### src/rtl/spibus_bridge_if.sv
// spibus_bridge_if
// Cartridge bus connection between the SPI bridge (master) and cart_iface (slave).
//   cart_a    : bus address, ADDR_W bits
//   cart_dout : write data towards the bus
//   cart_din  : read data from the bus
//   cart_rd   : one-cycle read strobe
//   cart_wr   : one-cycle write strobe
//   cart_busy : bus access in progress
interface spibus_bridge_if #(
  parameter int ADDR_W = 16
);
  logic [ADDR_W-1:0] cart_a;
  logic [7:0]        cart_dout;
  logic [7:0]        cart_din;
  logic              cart_rd;
  logic              cart_wr;
  logic              cart_busy;

  modport master (
    output cart_a, cart_dout, cart_rd, cart_wr,
    input  cart_din, cart_busy
  );

  modport slave (
    input  cart_a, cart_dout, cart_rd, cart_wr,
    output cart_din, cart_busy
  );
endinterface

### src/rtl/spibus_bridge.sv
// spibus_bridge
// SPI slave (mode 0, MSB first) that turns SPI frames into single or burst
// byte reads/writes on the cartridge bus.
// Frame: command byte (bit7 = write, bit6 = auto-increment), ADDR_W/8 address
// bytes MSB first, then data bytes (write) or dummy + streamed read bytes (read).
// Ports:
//   clk, rst     : system clock, asynchronous active-low reset
//   spi_sck      : SPI clock (asynchronous, idles low)
//   spi_mosi     : serial data in
//   spi_cs       : chip select, selected when equal to CS_ACTIVE
//   spi_miso     : serial data out
//   cart         : cartridge bus (master side)
//   err_overrun  : sticky overrun flag, cleared at each frame start
module spibus_bridge #(
  parameter int ADDR_W    = 16,
  parameter bit CS_ACTIVE = 1'b1
) (
  input  logic             clk,
  input  logic             rst,
  input  logic             spi_sck,
  input  logic             spi_mosi,
  input  logic             spi_cs,
  output logic             spi_miso,
  spibus_bridge_if.master  cart,
  output logic             err_overrun
);

  localparam int         ADDR_BYTES = ADDR_W / 8;
  localparam logic [2:0] LAST_ADDR  = 3'(ADDR_BYTES);
  localparam logic [2:0] DATA_PHASE = 3'(ADDR_BYTES + 1);

  localparam logic [1:0] ST_IDLE   = 2'd0;
  localparam logic [1:0] ST_STROBE = 2'd1;
  localparam logic [1:0] ST_WAIT1  = 2'd2;
  localparam logic [1:0] ST_WAITB  = 2'd3;

  logic [1:0]        sck_sync, mosi_sync, cs_sync;
  logic              sck_prev, sel_prev;
  logic [2:0]        bit_cnt, byte_cnt;
  logic [6:0]        rx_shift;
  logic [7:0]        tx_shift;
  logic              is_wr, inc;
  logic [ADDR_W-1:0] addr;
  logic              req_pending, req_wr;
  logic [7:0]        req_data;
  logic [1:0]        state;
  logic              cur_rd;
  logic [7:0]        pref;

  logic       sel, sck_rise, sck_fall, frame_start, byte_done;
  logic [7:0] rx_byte;
  logic       bus_free, read_outstanding;

  assign sel         = (cs_sync[1] == CS_ACTIVE);
  assign sck_rise    = sck_sync[1] & ~sck_prev;
  assign sck_fall    = ~sck_sync[1] & sck_prev;
  assign frame_start = sel & ~sel_prev;
  assign rx_byte     = {rx_shift, mosi_sync[1]};
  // Frame start wins over a byte completing in the same cycle.
  assign byte_done   = sel & ~frame_start & sck_rise & (bit_cnt == 3'd7);

  assign bus_free         = (state == ST_IDLE) & ~req_pending;
  // A read is outstanding from the moment it is requested until its data is captured.
  assign read_outstanding = (req_pending & ~req_wr) | ((state != ST_IDLE) & cur_rd);

  // The bus FSM and the SPI frame logic share one block because both touch
  // addr and req_pending; the SPI part comes second so its requests win.
  always_ff @(posedge clk or negedge rst) begin
    if (!rst) begin
      sck_sync       <= '0;
      mosi_sync      <= '0;
      cs_sync        <= {2{~CS_ACTIVE}};
      sck_prev       <= 1'b0;
      sel_prev       <= 1'b0;
      bit_cnt        <= '0;
      byte_cnt       <= '0;
      rx_shift       <= '0;
      tx_shift       <= '0;
      spi_miso       <= 1'b0;
      is_wr          <= 1'b0;
      inc            <= 1'b0;
      addr           <= '0;
      req_pending    <= 1'b0;
      req_wr         <= 1'b0;
      req_data       <= '0;
      state          <= ST_IDLE;
      cur_rd         <= 1'b0;
      pref           <= '0;
      err_overrun    <= 1'b0;
      cart.cart_a    <= '0;
      cart.cart_dout <= '0;
      cart.cart_rd   <= 1'b0;
      cart.cart_wr   <= 1'b0;
    end else begin
      sck_sync  <= {sck_sync[0], spi_sck};
      mosi_sync <= {mosi_sync[0], spi_mosi};
      cs_sync   <= {cs_sync[0], spi_cs};
      sck_prev  <= sck_sync[1];
      sel_prev  <= sel;

      cart.cart_rd <= 1'b0;
      cart.cart_wr <= 1'b0;
      case (state)
        ST_IDLE: begin
          if (req_pending) begin
            state          <= ST_STROBE;
            cart.cart_a    <= addr;
            cart.cart_dout <= req_data;
            cart.cart_rd   <= ~req_wr;
            cart.cart_wr   <= req_wr;
            cur_rd         <= ~req_wr;
            req_pending    <= 1'b0;
          end
        end
        ST_STROBE: begin
          state <= ST_WAIT1;
          if (inc) addr <= addr + ADDR_W'(1);
        end
        ST_WAIT1: state <= ST_WAITB;
        default: begin
          if (!cart.cart_busy) begin
            if (cur_rd) pref <= cart.cart_din;
            state <= ST_IDLE;
          end
        end
      endcase

      if (frame_start) begin
        bit_cnt     <= '0;
        byte_cnt    <= '0;
        err_overrun <= 1'b0;
        tx_shift    <= '0;
        spi_miso    <= 1'b0;
        req_pending <= 1'b0;
      end else if (!sel) begin
        // Abort: drop any partial byte and any request not yet on the bus.
        bit_cnt     <= '0;
        req_pending <= 1'b0;
      end else begin
        if (sck_rise) begin
          rx_shift <= rx_byte[6:0];
          bit_cnt  <= bit_cnt + 3'd1;
        end
        // The fall right after the 8th rise keeps the freshly loaded bit 7 on MISO.
        if (sck_fall && bit_cnt != 3'd0) begin
          tx_shift <= {tx_shift[6:0], 1'b0};
          spi_miso <= tx_shift[6];
        end
        if (byte_done) begin
          if (byte_cnt != DATA_PHASE) byte_cnt <= byte_cnt + 3'd1;
          if (byte_cnt == 3'd0) begin
            is_wr <= rx_byte[7];
            inc   <= rx_byte[6];
          end else if (byte_cnt <= LAST_ADDR) begin
            addr <= (addr << 8) | ADDR_W'(rx_byte);
            if (byte_cnt == LAST_ADDR && !is_wr) begin
              // Prefetch the first read; the dummy byte shifts out zeros meanwhile.
              req_pending <= 1'b1;
              req_wr      <= 1'b0;
              tx_shift    <= '0;
              spi_miso    <= 1'b0;
            end
          end else if (is_wr) begin
            if (bus_free) begin
              req_pending <= 1'b1;
              req_wr      <= 1'b1;
              req_data    <= rx_byte;
            end else begin
              err_overrun <= 1'b1;
            end
          end else if (read_outstanding) begin
            tx_shift    <= 8'hFF;
            spi_miso    <= 1'b1;
            err_overrun <= 1'b1;
          end else begin
            tx_shift    <= pref;
            spi_miso    <= pref[7];
            req_pending <= 1'b1;
            req_wr      <= 1'b0;
          end
        end
      end
    end
  end

endmodule

### src/flat_wrapper.sv
// flat-port wrapper written by rule: the top's interface ports become plain ports
module spibus_bridge_flat 
#(
  parameter int ADDR_W    = 16,
  parameter bit CS_ACTIVE = 1'b1
)
  (clk, rst, spi_sck, spi_mosi, spi_cs, spi_miso, err_overrun, cart_cart_a, cart_cart_dout, cart_cart_rd, cart_cart_wr, cart_cart_din, cart_cart_busy);
  spibus_bridge_if #(.ADDR_W(ADDR_W)) cart_i ();
  input  logic clk;
  input  logic rst;
  input  logic spi_sck;
  input  logic spi_mosi;
  input  logic spi_cs;
  output logic spi_miso;
  output logic err_overrun;
  output wire logic [$bits(cart_i.cart_a)-1:0] cart_cart_a;
  output wire logic [$bits(cart_i.cart_dout)-1:0] cart_cart_dout;
  output wire logic [$bits(cart_i.cart_rd)-1:0] cart_cart_rd;
  output wire logic [$bits(cart_i.cart_wr)-1:0] cart_cart_wr;
  input wire logic [$bits(cart_i.cart_din)-1:0] cart_cart_din;
  input wire logic [$bits(cart_i.cart_busy)-1:0] cart_cart_busy;
  assign cart_cart_a = cart_i.cart_a;
  assign cart_cart_dout = cart_i.cart_dout;
  assign cart_cart_rd = cart_i.cart_rd;
  assign cart_cart_wr = cart_i.cart_wr;
  assign cart_i.cart_din = cart_cart_din;
  assign cart_i.cart_busy = cart_cart_busy;
  spibus_bridge #(.ADDR_W(ADDR_W), .CS_ACTIVE(CS_ACTIVE)) u_core (.clk(clk), .rst(rst), .spi_sck(spi_sck), .spi_mosi(spi_mosi), .spi_cs(spi_cs), .spi_miso(spi_miso), .cart(cart_i), .err_overrun(err_overrun));
endmodule
### config.mk
export PLATFORM = asap7
export DESIGN_NAME = spibus_bridge_flat
export DESIGN_NICKNAME = d
export VERILOG_FILES = /design/src/rtl/spibus_bridge_if.sv /design/src/rtl/spibus_bridge.sv /design/src/flat_wrapper.sv
export SDC_FILE = /design/constraint.sdc
export NUM_CORES = 1
export LEC_CHECK = 0
export BUFFER_PORTS_ARGS = -buffer_cell BUFx2_ASAP7_75t_R
export CAP_MARGIN = 25
export CORE_MARGIN = 1
export CORE_UTILIZATION = 40
export CORNER = TC
export CTS_BUF_LIST = BUFx16f_ASAP7_75t_R
export DETAILED_ROUTE_END_ITERATION = 12
export SLEW_MARGIN = 25
export SYNTH_ARGS = -nofsm -noshare
export SYNTH_HDL_FRONTEND = slang
export SYNTH_SLANG_ARGS = --single-unit
export TNS_END_PERCENT = 30
### constraint.sdc
# times in ps, capacitances in fF
create_clock -name clk -period 380 [get_ports clk]
set_input_delay 38 -clock clk [delete_from_list [all_inputs] [get_ports clk]]
set_output_delay 38 -clock clk [all_outputs]
set_load 0.5 [all_outputs]
==> parameters.txt, run 1 <==
Parameter                              Value

Timing
  Final cycle utilization of the critical path ... 85.3%
  Setup-violating endpoint count in the final report ... 0
  Aggregate negative setup slack ... 0 ps
  Final critical-path required period ... 324 ps
  Measured slew at the worst slew-check pin ... 168 ps
  Setup repair after global routing missed its margin ... no
  Final Hold Viols ... 0
  Max frequency ... 3080 MHz
  Final Max Slew Viols ... 0
  Worst relative slew slack ... 47.4%
  Post-route clock skew ... 4.41 ps
  Worst slack on hold paths ... 2.42 ps

Clocking
  Count of clock tree sinks ... 95
  Number of buffers on the longest clock path ... 2
  TritonCTS Buffers ... 9
  Clock transition at the register clock pins on the worst setup and hold paths after CTS ... 12 ps
  Count of instances resized after the clock tree is built ... 0
  CTS tree ... built
  Source-to-sink clock delay at the later pin of the worst-skew pair ... 49 ps
  Level count of the clock H-tree ... 3
  Root cell of the clock tree ... BUFx16f_ASAP7_75t_R

Detailed routing
  Drt first-iter violations ... 143
  Routed length on M3 ... 652 µm
  Vias per Instance ... 6.53
  Total number of vias ... 4453
  Post-detailed-route DRC marker count ... 0
  Wire length per cell ... 1.79 µm
  Number of nets with antenna violations after detailed routing ... 0
  M4 wire length ... 80 µm
  Wl on M2 ... 452 µm
  Total wire length after detailed routing ... 1220 µm
  Drt pass-1 iters ... 3

Global routing
  Vias in the first global route ... 4301
  Aggregate global-route resource usage ... 6.84%
  Maximum number of pins on one net before global-route repair ... 60
  Residual overflow from global routing ... 0
  Global-route wire length before repair ... 2050 µm

Setup path
  Top fanout value on the critical path ... 11
  Type of element launching the critical path ... flop
  Worst reg2reg path startpoint ... u_core.state[0]
  Critical path's top delay family ... simple AND/OR/NAND/NOR gates
  Arrival time worst endpoint ... 355 ps
  Critical Path End Type ... flop
  Setup slack on the worst flop-to-flop path ... 56 ps
  Category of the most critical setup path ... flop to flop
  Required time at the worst-slack endpoint ... 411 ps
  Cell with the biggest individual delay on the critical path ... OR5x1_ASAP7_75t_R
  Reg2reg end ... u_core.addr[15]
  Worst-case reg-to-reg path depth ... 5
  Cell breakdown of the critical path ... OR2x2 -> OR5x1 -> OR4x1 -> XOR2x2 -> AO21x2
  CP peak stage delay ... 81 ps
  Count of buffering cells on the critical path with inverters included ... 0

Final layout
  Number of fill cells in the layout ... 891
  # diodes ... 0
  Total Nets Final ... 596
  Fraction of layout instances using a drive strength above 1 ... 28.8%
  Final Instance Area ... 82.2 µm²
  Layout overhead on the synthesized area ... 17.2%

Pwr
  Power spent charging and discharging nets ... 152 µW
  Part of the total power dissipated in combinational logic ... 6.6%
  Peak supply drop ... 2.43 mV
  Switching power as a share of total power ... 28.9%
  Share of power burned in the clock network ... 53.6%
  Proportion of power drawn by flip-flops and latches ... 39.8%
  Leakage power figure ... 0.0634 µW
  Pwr dens ... 6410 nW/µm²
  Cell-internal power ... 374 µW

Synthesis
  Most frequently used flop master after synthesis ... DFFASRHQNx1_ASAP7_75t_R
  Area fraction of the dominant cell type after synthesis ... 51.4%
  Synth warnings ... 1
  Post-synthesis sequential area ratio ... 51.4%
  Cells taking the most area after synthesis ... DFFASRHQNx1_ASAP7_75t_R (51%), OA21x2_ASAP7_75t_R (6.3%), NAND2x1_ASAP7_75t_R (5.2%)
  Netlist area before placement ... 70.1 µm²
  Async set-reset flop share out of synthesis ... 100%
  Flip-flop and latch count after synthesis ... 95
  Top cells by instance count after synthesis ... DFFASRHQNx1_ASAP7_75t_R (95), INVx1_ASAP7_75t_R (47), OA21x2_ASAP7_75t_R (43)
  Avg Synthesized Cell Area ... 0.156 µm²
  Syn Inst Count ... 450
  Cell type contributing the most total cell area after synthesis ... DFFASRHQNx1_ASAP7_75t_R
  Distinct cells, synth ... 34
  Cell with the most instances after synthesis ... DFFASRHQNx1_ASAP7_75t_R

Min path
  Type of the tightest min-delay check ... input port to asynchronous set/reset pin

Floorplanning
  Total die area ... 232 µm²
  Effective utilization at floorplan ... 41.1%
  Die Y-Extent ... 15.2 µm
  Placement Rows ... 48
  Width of the die ... 15.2 µm
  Top-level I/O count ... 42
  Core area ... 171 µm²

Placed design
  Post-DP Area ... 78.7 µm²
  Number of input and output port buffers inserted ... 41
  GP Congestion ... 0.519
  Detailed placer's ending HPWL ... 870 µm

Run
  Number of max-cap violations ... 0

Run status
  Status ... finished clean
==> metal layers <==
layer | global-route usage [%] | vias up | share of wire [%]
M7 | 0 | - | 0
M6 | 0 | 0 | 0
M5 | 2.47 | 0 | 2.8
M4 | 1.92 | 33 | 6.6
M3 | 14.7 | 186 | 53
M2 | 14.2 | 2544 | 37
M1 | - | 1690 | -
==> sequential cells by signal, indices dropped and copies added, names as in the netlist, 2 cells and up <==
signal                 cells
u_core.cs_sync             2
u_core.bit_cnt             3
u_core.addr               16
u_core.mosi_sync           2
u_core.state               2
u_core.rx_shift            7
u_core.pref                8
u_core.req_data            8
u_core.tx_shift            7
u_core.byte_cnt            3
u_core.sck_sync            2
u_core.cart.cart_a        16
u_core.cart.cart_dout      8
==> power groups by stage <==
stage               sequential, µW  combinational, µW  clock (µW)
global placement               213               33.8           0
floorplan                      210               24.4           0
finish                         210               34.8         282
CTS                            210               34.7         286
global route                   211               37.4         296
detailed placement             214               34.1           0
==> layout by cell type (no fill, tap or decap), types with 3 or more instances in the layout <==
| cell | netlist | layout |
|---|---|---|
| AND2x2_ASAP7_75t_R | 20 | 20 |
| AND3x1_ASAP7_75t_R | 9 | 9 |
| AND4x1_ASAP7_75t_R | 7 | 7 |
| AO21x1_ASAP7_75t_R | 25 | 25 |
| AO32x1_ASAP7_75t_R | 9 | 9 |
| AOI21x1_ASAP7_75t_R | 20 | 20 |
| BUFx16f_ASAP7_75t_R | 0 | 9 |
| BUFx2_ASAP7_75t_R | 20 | 43 |
| BUFx3_ASAP7_75t_R | 2 | 8 |
| DFFASRHQNx1_ASAP7_75t_R | 95 | 95 |
| INVx1_ASAP7_75t_R | 47 | 47 |
| INVx2_ASAP7_75t_R | 1 | 5 |
| NAND2x1_ASAP7_75t_R | 42 | 42 |
| NAND3x1_ASAP7_75t_R | 7 | 7 |
| NOR2x1_ASAP7_75t_R | 18 | 18 |
| OA211x2_ASAP7_75t_R | 3 | 3 |
| OA21x2_ASAP7_75t_R | 43 | 43 |
| OA31x2_ASAP7_75t_R | 7 | 7 |
| OAI21x1_ASAP7_75t_R | 10 | 10 |
| OAI22x1_ASAP7_75t_R | 3 | 3 |
| OR2x2_ASAP7_75t_R | 10 | 10 |
| OR3x1_ASAP7_75t_R | 13 | 13 |
| OR4x1_ASAP7_75t_R | 12 | 12 |
| TIEHIx1_ASAP7_75t_R | 1 | 95 |
| XOR2x2_ASAP7_75t_R | 13 | 13 |
==> kinds of logic (layout without fill, tap and decap cells) <==
kind of cell,after synthesis,count (layout),share of synthesized area (%)
and+or+nand+nor,144,144,19.6
AOI/OAI and AO/OA,124,124,20.0
DFF,95,95,51.4
buffers and inverters,73,115,5.97
xor gates and xnor gates,13,13,2.97
other,1,95,0.0624
==> worst max-delay path by stage <==
| stage | cells past startpoint | endpoint | slack [ps] | start |
|---|---|---|---|---|
| finish | 5 | u_core.addr[15] | 56 | u_core.state[0] |
| global route | 5 | u_core.addr[15] | 51 | u_core.state[0] |
| CTS | 5 | u_core.addr[15] | 57 | u_core.state[0] |
| detailed placement | 5 | u_core.addr[11] | 60 | u_core.state[0] |
| global placement | 5 | u_core.addr[11] | 63 | u_core.state[0] |
| floorplan | 6 | u_core.addr[15] | 86 | u_core.state[0] |
==> what timing repair did <==
| item | 4_1_cts | 5_1_grt |
|---|---|---|
| hold endpoints to repair | 3 | 0 |
| setup buffers | 0 | 0 |
| hold buffers | 3 | 0 |
==> worst register-to-register path: cells and delay by family, from the launching register on <==
| family | cells | stage delay, ps |
|---|---|---|
| and+or+nand+nor | 3 | 173 |
| DFF | 1 | 76 |
| xor gates and xnor gates | 1 | 38 |
| AOI/OAI and AO/OA | 1 | 20 |
==> layout make-up <==
type / count / area [µm²] / share of cell area [%]
multi-input cells: 281 / 29.9 / 36.4
well taps: 96 / 2.80 / 3.40
inverters: 48 / 2.11 / 2.57
repair buffers: 52 / 3.98 / 4.84
clock buffers: 9 / 2.89 / 3.51
flip-flops and latches: 95 / 36.0 / 43.8
tie cells: 95 / 4.16 / 5.05
clock inverters: 6 / 0.379 / 0.461
==> through the flow <==
step                      std cells  worst slack [ps]  utilization [%]  power (µW)
after floorplan                 544              85.8                -         235
after global placement          664              63.2             46.1         247
after detailed placement        664              60.0             46.1         248
after CTS                       682              57.1             48.1         530
after global routing            682              51.2             48.1         544
final                           682              55.8             48.1         527
Note: power is estimated with default switching activity, not from simulation.
==> inputs of run 2 (changes only) <==
--- a/config.mk
+++ b/config.mk
@@ -5,6 +5,7 @@
 export SDC_FILE = /design/constraint.sdc
 export NUM_CORES = 1
 export LEC_CHECK = 0
+export ABC_AREA = 1
 export BUFFER_PORTS_ARGS = -buffer_cell BUFx2_ASAP7_75t_R
 export CAP_MARGIN = 25
 export CORE_MARGIN = 1
@@ -12,6 +13,7 @@
 export CORNER = TC
 export CTS_BUF_LIST = BUFx16f_ASAP7_75t_R
 export DETAILED_ROUTE_END_ITERATION = 12
+export HOLD_SLACK_MARGIN = 8.0
 export SLEW_MARGIN = 25
 export SYNTH_ARGS = -nofsm -noshare
 export SYNTH_HDL_FRONTEND = slang
==> parameters.txt, run 2 <==
Parameter                              Value

Detailed routing
  Drt first-iter violations ... 123 (was 143)
  Vias per Instance ... 5.99 (was 6.53)
  Wire length per cell ... 1.63 µm (was 1.79 µm)
  Drt pass-1 iters ... 3 (unchanged)
  Post-detailed-route DRC marker count ... 0 (unchanged)
  Number of nets with antenna violations after detailed routing ... 0 (unchanged)
  Total wire length after detailed routing ... 1250 µm (was 1220 µm)
  Total number of vias ... 4609 (was 4453)

Pwr
  Share of power burned in the clock network ... 55.4% (was 53.6%)
  Proportion of power drawn by flip-flops and latches ... 38.3% (was 39.8%)
  Post-layout total power ... 526 µW (was 527 µW)
  Part of the total power dissipated in combinational logic ... 6.3% (was 6.6%)
  Power spent charging and discharging nets ... 155 µW (was 152 µW)
  Leakage power figure ... 0.0660 µW (was 0.0634 µW)
  Peak supply drop ... 2.44 mV (was 2.43 mV)
  Pwr dens ... 6080 nW/µm² (was 6410 nW/µm²)
  Switching power as a share of total power ... 29.5% (was 28.9%)
  Cell-internal power ... 370 µW (was 374 µW)

Placed design
  Number of input and output port buffers inserted ... 41 (unchanged)
  GP Congestion ... 0.548 (was 0.519)
  Cell count after placement ... 745 (was 664)
  Detailed placer's ending HPWL ... 909 µm (was 870 µm)

Synthesis
  Top cells by instance count after synthesis ... DFFASRHQNx1_ASAP7_75t_R (95), INVx1_ASAP7_75t_R (86), NOR2x1_ASAP7_75t_R (77) (was DFFASRHQNx1_ASAP7_75t_R (95), INVx1_ASAP7_75t_R (47), OA21x2_ASAP7_75t_R (43))
  Avg Synthesized Cell Area ... 0.141 µm² (was 0.156 µm²)
  Flip-flop and latch count after synthesis ... 95 (unchanged)
  Distinct cells, synth ... 30 (was 34)
  Post-synthesis sequential area ratio ... 48.9% (was 51.4%)
  Synth warnings ... 1 (unchanged)
  Most frequently used flop master after synthesis ... DFFASRHQNx1_ASAP7_75t_R (unchanged)
  Cells taking the most area after synthesis ... DFFASRHQNx1_ASAP7_75t_R (49%), NOR2x1_ASAP7_75t_R (9.1%), AO21x1_ASAP7_75t_R (8.2%) (was DFFASRHQNx1_ASAP7_75t_R (51%), OA21x2_ASAP7_75t_R (6.3%), NAND2x1_ASAP7_75t_R (5.2%))
  Cell with the most instances after synthesis ... DFFASRHQNx1_ASAP7_75t_R (unchanged)
  Area fraction of the dominant cell type after synthesis ... 48.9% (was 51.4%)
  Async set-reset flop share out of synthesis ... 100% (unchanged)
  Syn Inst Count ... 524 (was 450)
  Netlist area before placement ... 73.7 µm² (was 70.1 µm²)
  Cell type contributing the most total cell area after synthesis ... DFFASRHQNx1_ASAP7_75t_R (unchanged)

Timing
  Final Hold Viols ... 0 (unchanged)
  Post-route clock skew ... 3.87 ps (was 4.41 ps)
  Worst relative slew slack ... 56.7% (was 47.4%)
  Max frequency ... 2980 MHz (was 3080 MHz)
  Final critical-path required period ... 336 ps (was 324 ps)
  Measured slew at the worst slew-check pin ... 138 ps (was 168 ps)
  Aggregate negative setup slack ... 0 ps (unchanged)
  Setup repair after global routing missed its margin ... no (unchanged)
  Setup-violating endpoint count in the final report ... 0 (unchanged)
  Final cycle utilization of the critical path ... 88.4% (was 85.3%)
  Final Max Slew Viols ... 0 (unchanged)
  Worst slack on hold paths ... 9.45 ps (was 2.42 ps)

Clocking
  Level count of the clock H-tree ... 3 (unchanged)
  Root cell of the clock tree ... BUFx16f_ASAP7_75t_R (unchanged)
  CTS tree ... built (unchanged)
  Count of instances resized after the clock tree is built ... 0 (unchanged)
  TritonCTS Buffers ... 9 (unchanged)
  Source-to-sink clock delay at the later pin of the worst-skew pair ... 49 ps (about the same)
  Number of buffers inserted by hold repair at cts ... 7 (was 3)
  Count of clock tree sinks ... 95 (unchanged)
  Buffers inserted during post-CTS setup optimization ... 0 (unchanged)
  Clock transition at the register clock pins on the worst setup and hold paths after CTS ... 13 ps (was 12 ps)
  Number of buffers on the longest clock path ... 2 (unchanged)

Final layout
  Fraction of layout instances using a drive strength above 1 ... 15.8% (was 28.8%)
  Layout overhead on the synthesized area ... 17.3% (was 17.2%)
  # diodes ... 0 (unchanged)
  Total Nets Final ... 680 (was 596)
  Largest registers ... u_core.addr (16), u_core.cart.cart_a (16) (unchanged)
  Top library cells by usage in the layout, fill and taps aside ... DFFASRHQNx1_ASAP7_75t_R (95), TIEHIx1_ASAP7_75t_R (95), INVx1_ASAP7_75t_R (88), NOR2x1_ASAP7_75t_R (77), AO21x1_ASAP7_75t_R (69) (was DFFASRHQNx1_ASAP7_75t_R (95), TIEHIx1_ASAP7_75t_R (95), INVx1_ASAP7_75t_R (47), OA21x2_ASAP7_75t_R (43), BUFx2_ASAP7_75t_R (43))
  Final cell utilization of the core ... 48.4% (was 48.1%)
  Number of standard cells in the layout, taps in and fillers out ... 769 (was 682)

Run status
  Status ... finished clean (unchanged)

Floorplanning
  Placement Rows ... 49 (was 48)
  Die Y-Extent ... 15.6 µm (was 15.2 µm)
  Total die area ... 243 µm² (was 232 µm²)
  Core area ... 179 µm² (was 171 µm²)
  Width of the die ... 15.6 µm (was 15.2 µm)
  Effective utilization at floorplan ... 41.3% (was 41.1%)
  Top-level I/O count ... 42 (unchanged)

Setup path
  Critical path's top delay family ... simple AND/OR/NAND/NOR gates (unchanged)
  CP peak stage delay ... 77 ps (was 81 ps)
  Required time at the worst-slack endpoint ... 406 ps (was 411 ps)
  Cell breakdown of the critical path ... NOR2x2 -> AND3x4 -> NAND2x2 -> INVx3 -> NAND2x2 -> NOR2x1 -> AOI21x1 (was OR2x2 -> OR5x1 -> OR4x1 -> XOR2x2 -> AO21x2)
  Category of the most critical setup path ... flop to flop (unchanged)
  Critical Path Most Common Cell ... NAND2x2_ASAP7_75t_R
  Count of buffering cells on the critical path with inverters included ... 1 (was 0)
  Critical Path End Type ... flop (unchanged)
  Top fanout value on the critical path ... 20 (was 11)
  Type of element launching the critical path ... flop (unchanged)
  Cell with the biggest individual delay on the critical path ... DFFASRHQNx1_ASAP7_75t_R (was OR5x1_ASAP7_75t_R)
  Arrival time worst endpoint ... 362 ps (was 355 ps)

Global routing
  Maximum number of pins on one net before global-route repair ... 58 (was 60)
  Vias in the first global route ... 4473 (was 4301)
  Aggregate global-route resource usage ... 6.64% (was 6.84%)
  Global-route wire length before repair ... 2110 µm (was 2050 µm)
  Residual overflow from global routing ... 0 (unchanged)

Run
  Number of max-cap violations ... 0 (unchanged)

Min path
  Type of the tightest min-delay check ... input port to flop (was input port to asynchronous set/reset pin)
-- run 2: cell families after synthesis --
group / after synthesis / synth area share (%)
AO/OA/AOI/OAI: 133 / 18.4
AND/OR/NAND/NOR: 184 / 23.6
other: 1 / 0.0593
buffers and inverters: 104 / 7.58
flip-flops: 95 / 48.9
XOR/XNOR: 7 / 1.52
-- run 2: metal layers --
metal,up-vias,track usage [%],wire length [µm]
M7,-,0,0
M6,0,0,0
M5,0,2.40,41
M4,34,1.62,60
M3,135,13.8,660
M2,2602,14.5,491
M1,1838,-,-
-- run 2: worst paths after layout --
check                                    from                        to  slack [ps]  depth (start not counted)
setup / recovery            u_core.cs_sync[1]           u_core.addr[11]          44                          7
hold / removal               cart_cart_din[1]            u_core.pref[1]           9                          2
setup reg to reg            u_core.cs_sync[1]           u_core.addr[11]          44                          7
hold reg to reg            u_core.sck_sync[0]        u_core.sck_sync[1]          46                          1
max in group asynchronous                 rst        u_core.req_pending         255                          3
min in group asynchronous                 rst  u_core.cart.cart_dout[4]          19                          2
-- run 2: metrics by stage --
stage                     cell area (µm²)  worst slack (ps)
final                                86.5              43.9
after global routing                 86.5              24.7
after CTS                            86.4              44.1
after detailed placement             82.5              42.9
after global placement               82.5              49.8
after floorplan                      77.8              96.7
-- run 2: power groups by stage --
stage,Sequential (µW),Clock [µW],Combinational [µW]
after global routing,202,305,35.3
after CTS,202,295,32.6
after floorplan,203,0,21.7
after detailed placement,206,0,31.3
after global placement,206,0,31.0
final,202,291,32.9
-- run 2: final cells by class --
type                    instances  area (µm²)
clock buffers                   9        2.89
clock inverters                 7       0.510
fillers                       979        92.1
inverters                      87        3.83
multi-input cells             324        32.1
flip-flops and latches         95        36.0
well taps                      98        2.86
tie cells                      95        4.16
repair buffers                 54        4.14
==> inputs of run 3 (changes only) <==
--- a/config.mk
+++ b/config.mk
@@ -6,7 +6,7 @@
 export NUM_CORES = 1
 export LEC_CHECK = 0
 export ABC_AREA = 1
-export BUFFER_PORTS_ARGS = -buffer_cell BUFx2_ASAP7_75t_R
+export BUFFER_PORTS_ARGS = -buffer_cell BUFx4_ASAP7_75t_R
 export CAP_MARGIN = 25
 export CORE_MARGIN = 1
 export CORE_UTILIZATION = 40
==> constraint.sdc (replaced) <==
# times in ps, capacitances in fF
create_clock -name clk -period 380 [get_ports clk]
set_input_delay 95 -clock clk [delete_from_list [all_inputs] [get_ports clk]]
set_output_delay 95 -clock clk [all_outputs]
set_load 0.5 [all_outputs]
==> parameters.txt, run 3 (synthesized netlist as in run 2, its figures left out) <==
Parameter                              Value

Run status
  Status ... finished clean (unchanged)

Timing
  Final Hold Viols ... 0 (unchanged)
  Worst slack on hold paths ... 44.9 ps (was 9.45 ps)
  Setup-violating endpoint count in the final report ... 0 (unchanged)
  Final cycle utilization of the critical path ... 87.5% (was 88.4%)
  Measured slew at the worst slew-check pin ... 142 ps (was 138 ps)
  Final critical-path required period ... 333 ps (was 336 ps)
  Worst relative slew slack ... 55.5% (was 56.7%)
  Max frequency ... 3010 MHz (was 2980 MHz)
  Aggregate negative setup slack ... 0 ps (unchanged)
  Final Worst Setup Slack ... 47.4 ps (was 43.9 ps)
  Post-route clock skew ... 3.57 ps (was 3.87 ps)
  Final Max Slew Viols ... 0 (unchanged)
  Setup repair after global routing missed its margin ... no (unchanged)

Detailed routing
  Post-detailed-route DRC marker count ... 0 (unchanged)
  Number of nets with antenna violations after detailed routing ... 0 (unchanged)
  Vias per Instance ... 6.07 (was 5.99)
  Drt first-iter violations ... 143 (was 123)
  Wire length per cell ... 1.68 µm (was 1.63 µm)
  Total number of vias ... 4613 (was 4609)
  Total wire length after detailed routing ... 1280 µm (was 1250 µm)
  Drt pass-1 iters ... 3 (unchanged)

Clocking
  Count of instances resized after the clock tree is built ... 0 (unchanged)
  CTS tree ... built (unchanged)
  Number of buffers on the longest clock path ... 2 (unchanged)
  Clock transition at the register clock pins on the worst setup and hold paths after CTS ... 12 ps (was 13 ps)
  Buffers inserted during post-CTS setup optimization ... 0 (unchanged)
  Number of buffers inserted by hold repair at cts ... 0 (was 7)
  TritonCTS Buffers ... 9 (unchanged)
  Level count of the clock H-tree ... 3 (unchanged)
  Root cell of the clock tree ... BUFx16f_ASAP7_75t_R (unchanged)
  Source-to-sink clock delay at the later pin of the worst-skew pair ... 48 ps (was 49 ps)
  Count of clock tree sinks ... 95 (unchanged)

Final layout
  Multi-input combinational cell area ... 32.1 µm² (unchanged)
  Layout overhead on the synthesized area ... 17.8% (was 17.3%)
  Reg area ... 36.0 µm² (unchanged)
  # diodes ... 0 (unchanged)
  Top library cells by usage in the layout, fill and taps aside ... DFFASRHQNx1_ASAP7_75t_R (95), TIEHIx1_ASAP7_75t_R (95), INVx1_ASAP7_75t_R (87), NOR2x1_ASAP7_75t_R (77), AO21x1_ASAP7_75t_R (69) (was DFFASRHQNx1_ASAP7_75t_R (95), TIEHIx1_ASAP7_75t_R (95), INVx1_ASAP7_75t_R (88), NOR2x1_ASAP7_75t_R (77), AO21x1_ASAP7_75t_R (69))
  Total Nets Final ... 672 (was 680)
  Largest registers ... u_core.addr (16), u_core.cart.cart_a (16) (unchanged)
  Fraction of layout instances using a drive strength above 1 ... 14.8% (was 15.8%)
  Number of fill cells in the layout ... 941 (was 979)

Setup path
  Worst-case reg-to-reg path depth ... 7 (unchanged)
  Cell with the biggest individual delay on the critical path ... DFFASRHQNx1_ASAP7_75t_R (unchanged)
  Category of the most critical setup path ... flop to flop (unchanged)
  Critical Path End Type ... flop (unchanged)
  Critical Path Most Common Cell ... NAND2x2_ASAP7_75t_R (unchanged)
  Critical path's top delay family ... simple AND/OR/NAND/NOR gates (unchanged)
  Top fanout value on the critical path ... 20 (unchanged)
  Type of element launching the critical path ... flop (unchanged)
  CP peak stage delay ... 76 ps (was 77 ps)
  Count of buffering cells on the critical path with inverters included ... 1 (unchanged)
  Cell breakdown of the critical path ... NOR2x2 -> AND3x4 -> NAND2x2 -> INVx3 -> NAND2x2 -> OAI21x1 -> OAI22x1 (was NOR2x2 -> AND3x4 -> NAND2x2 -> INVx3 -> NAND2x2 -> NOR2x1 -> AOI21x1)
  Required time at the worst-slack endpoint ... 402 ps (was 406 ps)
  Arrival time worst endpoint ... 355 ps (was 362 ps)
  Logic depth of the worst setup path including buffers ... 7 (unchanged)

Floorplanning
  Placement Rows ... 49 (unchanged)
  Top-level I/O count ... 42 (unchanged)
  Effective utilization at floorplan ... 41.3% (unchanged)
  Die Y-Extent ... 15.6 µm (unchanged)
  Width of the die ... 15.6 µm (unchanged)
  Core area ... 179 µm² (unchanged)
  Total die area ... 243 µm² (unchanged)

Global routing
  Maximum number of pins on one net before global-route repair ... 43 (was 58)
  Residual overflow from global routing ... 0 (unchanged)
  Vias in the first global route ... 4484 (was 4473)
  Global-route wire length before repair ... 2130 µm (was 2110 µm)
  Aggregate global-route resource usage ... 6.75% (was 6.64%)

Pwr
  Cell-internal power ... 368 µW (was 370 µW)
  Leakage power figure ... 0.0683 µW (was 0.0660 µW)
  Part of the total power dissipated in combinational logic ... 6.4% (was 6.3%)
  Switching power as a share of total power ... 28.9% (was 29.5%)
  Power spent charging and discharging nets ... 149 µW (was 155 µW)
  Share of power burned in the clock network ... 54.6% (was 55.4%)
  Pwr dens ... 5960 nW/µm² (was 6080 nW/µm²)
  Proportion of power drawn by flip-flops and latches ... 39.0% (was 38.3%)
  Peak supply drop ... 2.28 mV (was 2.44 mV)

Placed design
  GP Congestion ... 0.547 (was 0.548)
  Detailed placer's ending HPWL ... 942 µm (was 909 µm)
  Setup slack after placement ... 46.1 ps (was 42.9 ps)
  Number of input and output port buffers inserted ... 41 (unchanged)

Min path
  Number of cells traversed by the worst hold path ... 1 (was 2)
  Type of the tightest min-delay check ... flop to flop (was input port to flop)

Run
  Number of max-cap violations ... 0 (unchanged)
[run 3: cell types whose count changed in the layout (fill, tap and decap cells not counted), sizes merged]
cell  delta
BUF      -8
INV      -1
[run 3: final timing paths]
path / startpoint / slack [ps] / endpoint
min in group asynchronous: rst / 59 / u_core.cart.cart_dout[6]
worst max-delay path: u_core.cs_sync[1] / 47 / u_core.addr[7]
worst min register to register: u_core.sck_sync[0] / 45 / u_core.sck_sync[1]
max in group asynchronous: rst / 229 / u_core.pref[2]
worst min-delay path: u_core.sck_sync[0] / 45 / u_core.sck_sync[1]
worst max register to register: u_core.cs_sync[1] / 47 / u_core.addr[7]
[run 3: stage by stage]
step | total power [µW] | std cells | instance area, µm² | util, %
detailed placement | 239 | 745 | 83.6 | 46.8
floorplan | 225 | 618 | 77.8 | -
global placement | 238 | 745 | 83.6 | 46.8
CTS | 521 | 760 | 86.9 | 48.6
global route | 534 | 760 | 86.9 | 48.6
finish | 518 | 760 | 86.9 | 48.6
[run 3: layout make-up]
cell class | instances | share of cell area (%)
timing repair buffer | 46 | 5.39
tie | 95 | 4.78
clock buffer | 9 | 3.32
sequential | 95 | 41.5
multi-input combinational | 324 | 36.9
tap | 98 | 3.29
clock inverter | 6 | 0.420
inverter | 87 | 4.41
[run 3: routing by layer]
metal  part of all wire, %  wire length, µm  track usage (%)
M7                       0                0                0
M6                       0                0                0
M5                     3.1               40             2.49
M4                     4.4               56             1.41
M3                      52              664             14.1
M2                      40              515             14.9
[run 3: power groups by stage]
stage / registers, µW / logic (µW) / clock network (µW)
detailed placement: 206 / 32.9 / 0
global placement: 206 / 32.6 / 0
floorplan: 203 / 21.7 / 0
finish: 202 / 33.1 / 283
global route: 202 / 35.6 / 296
CTS: 202 / 33.0 / 286
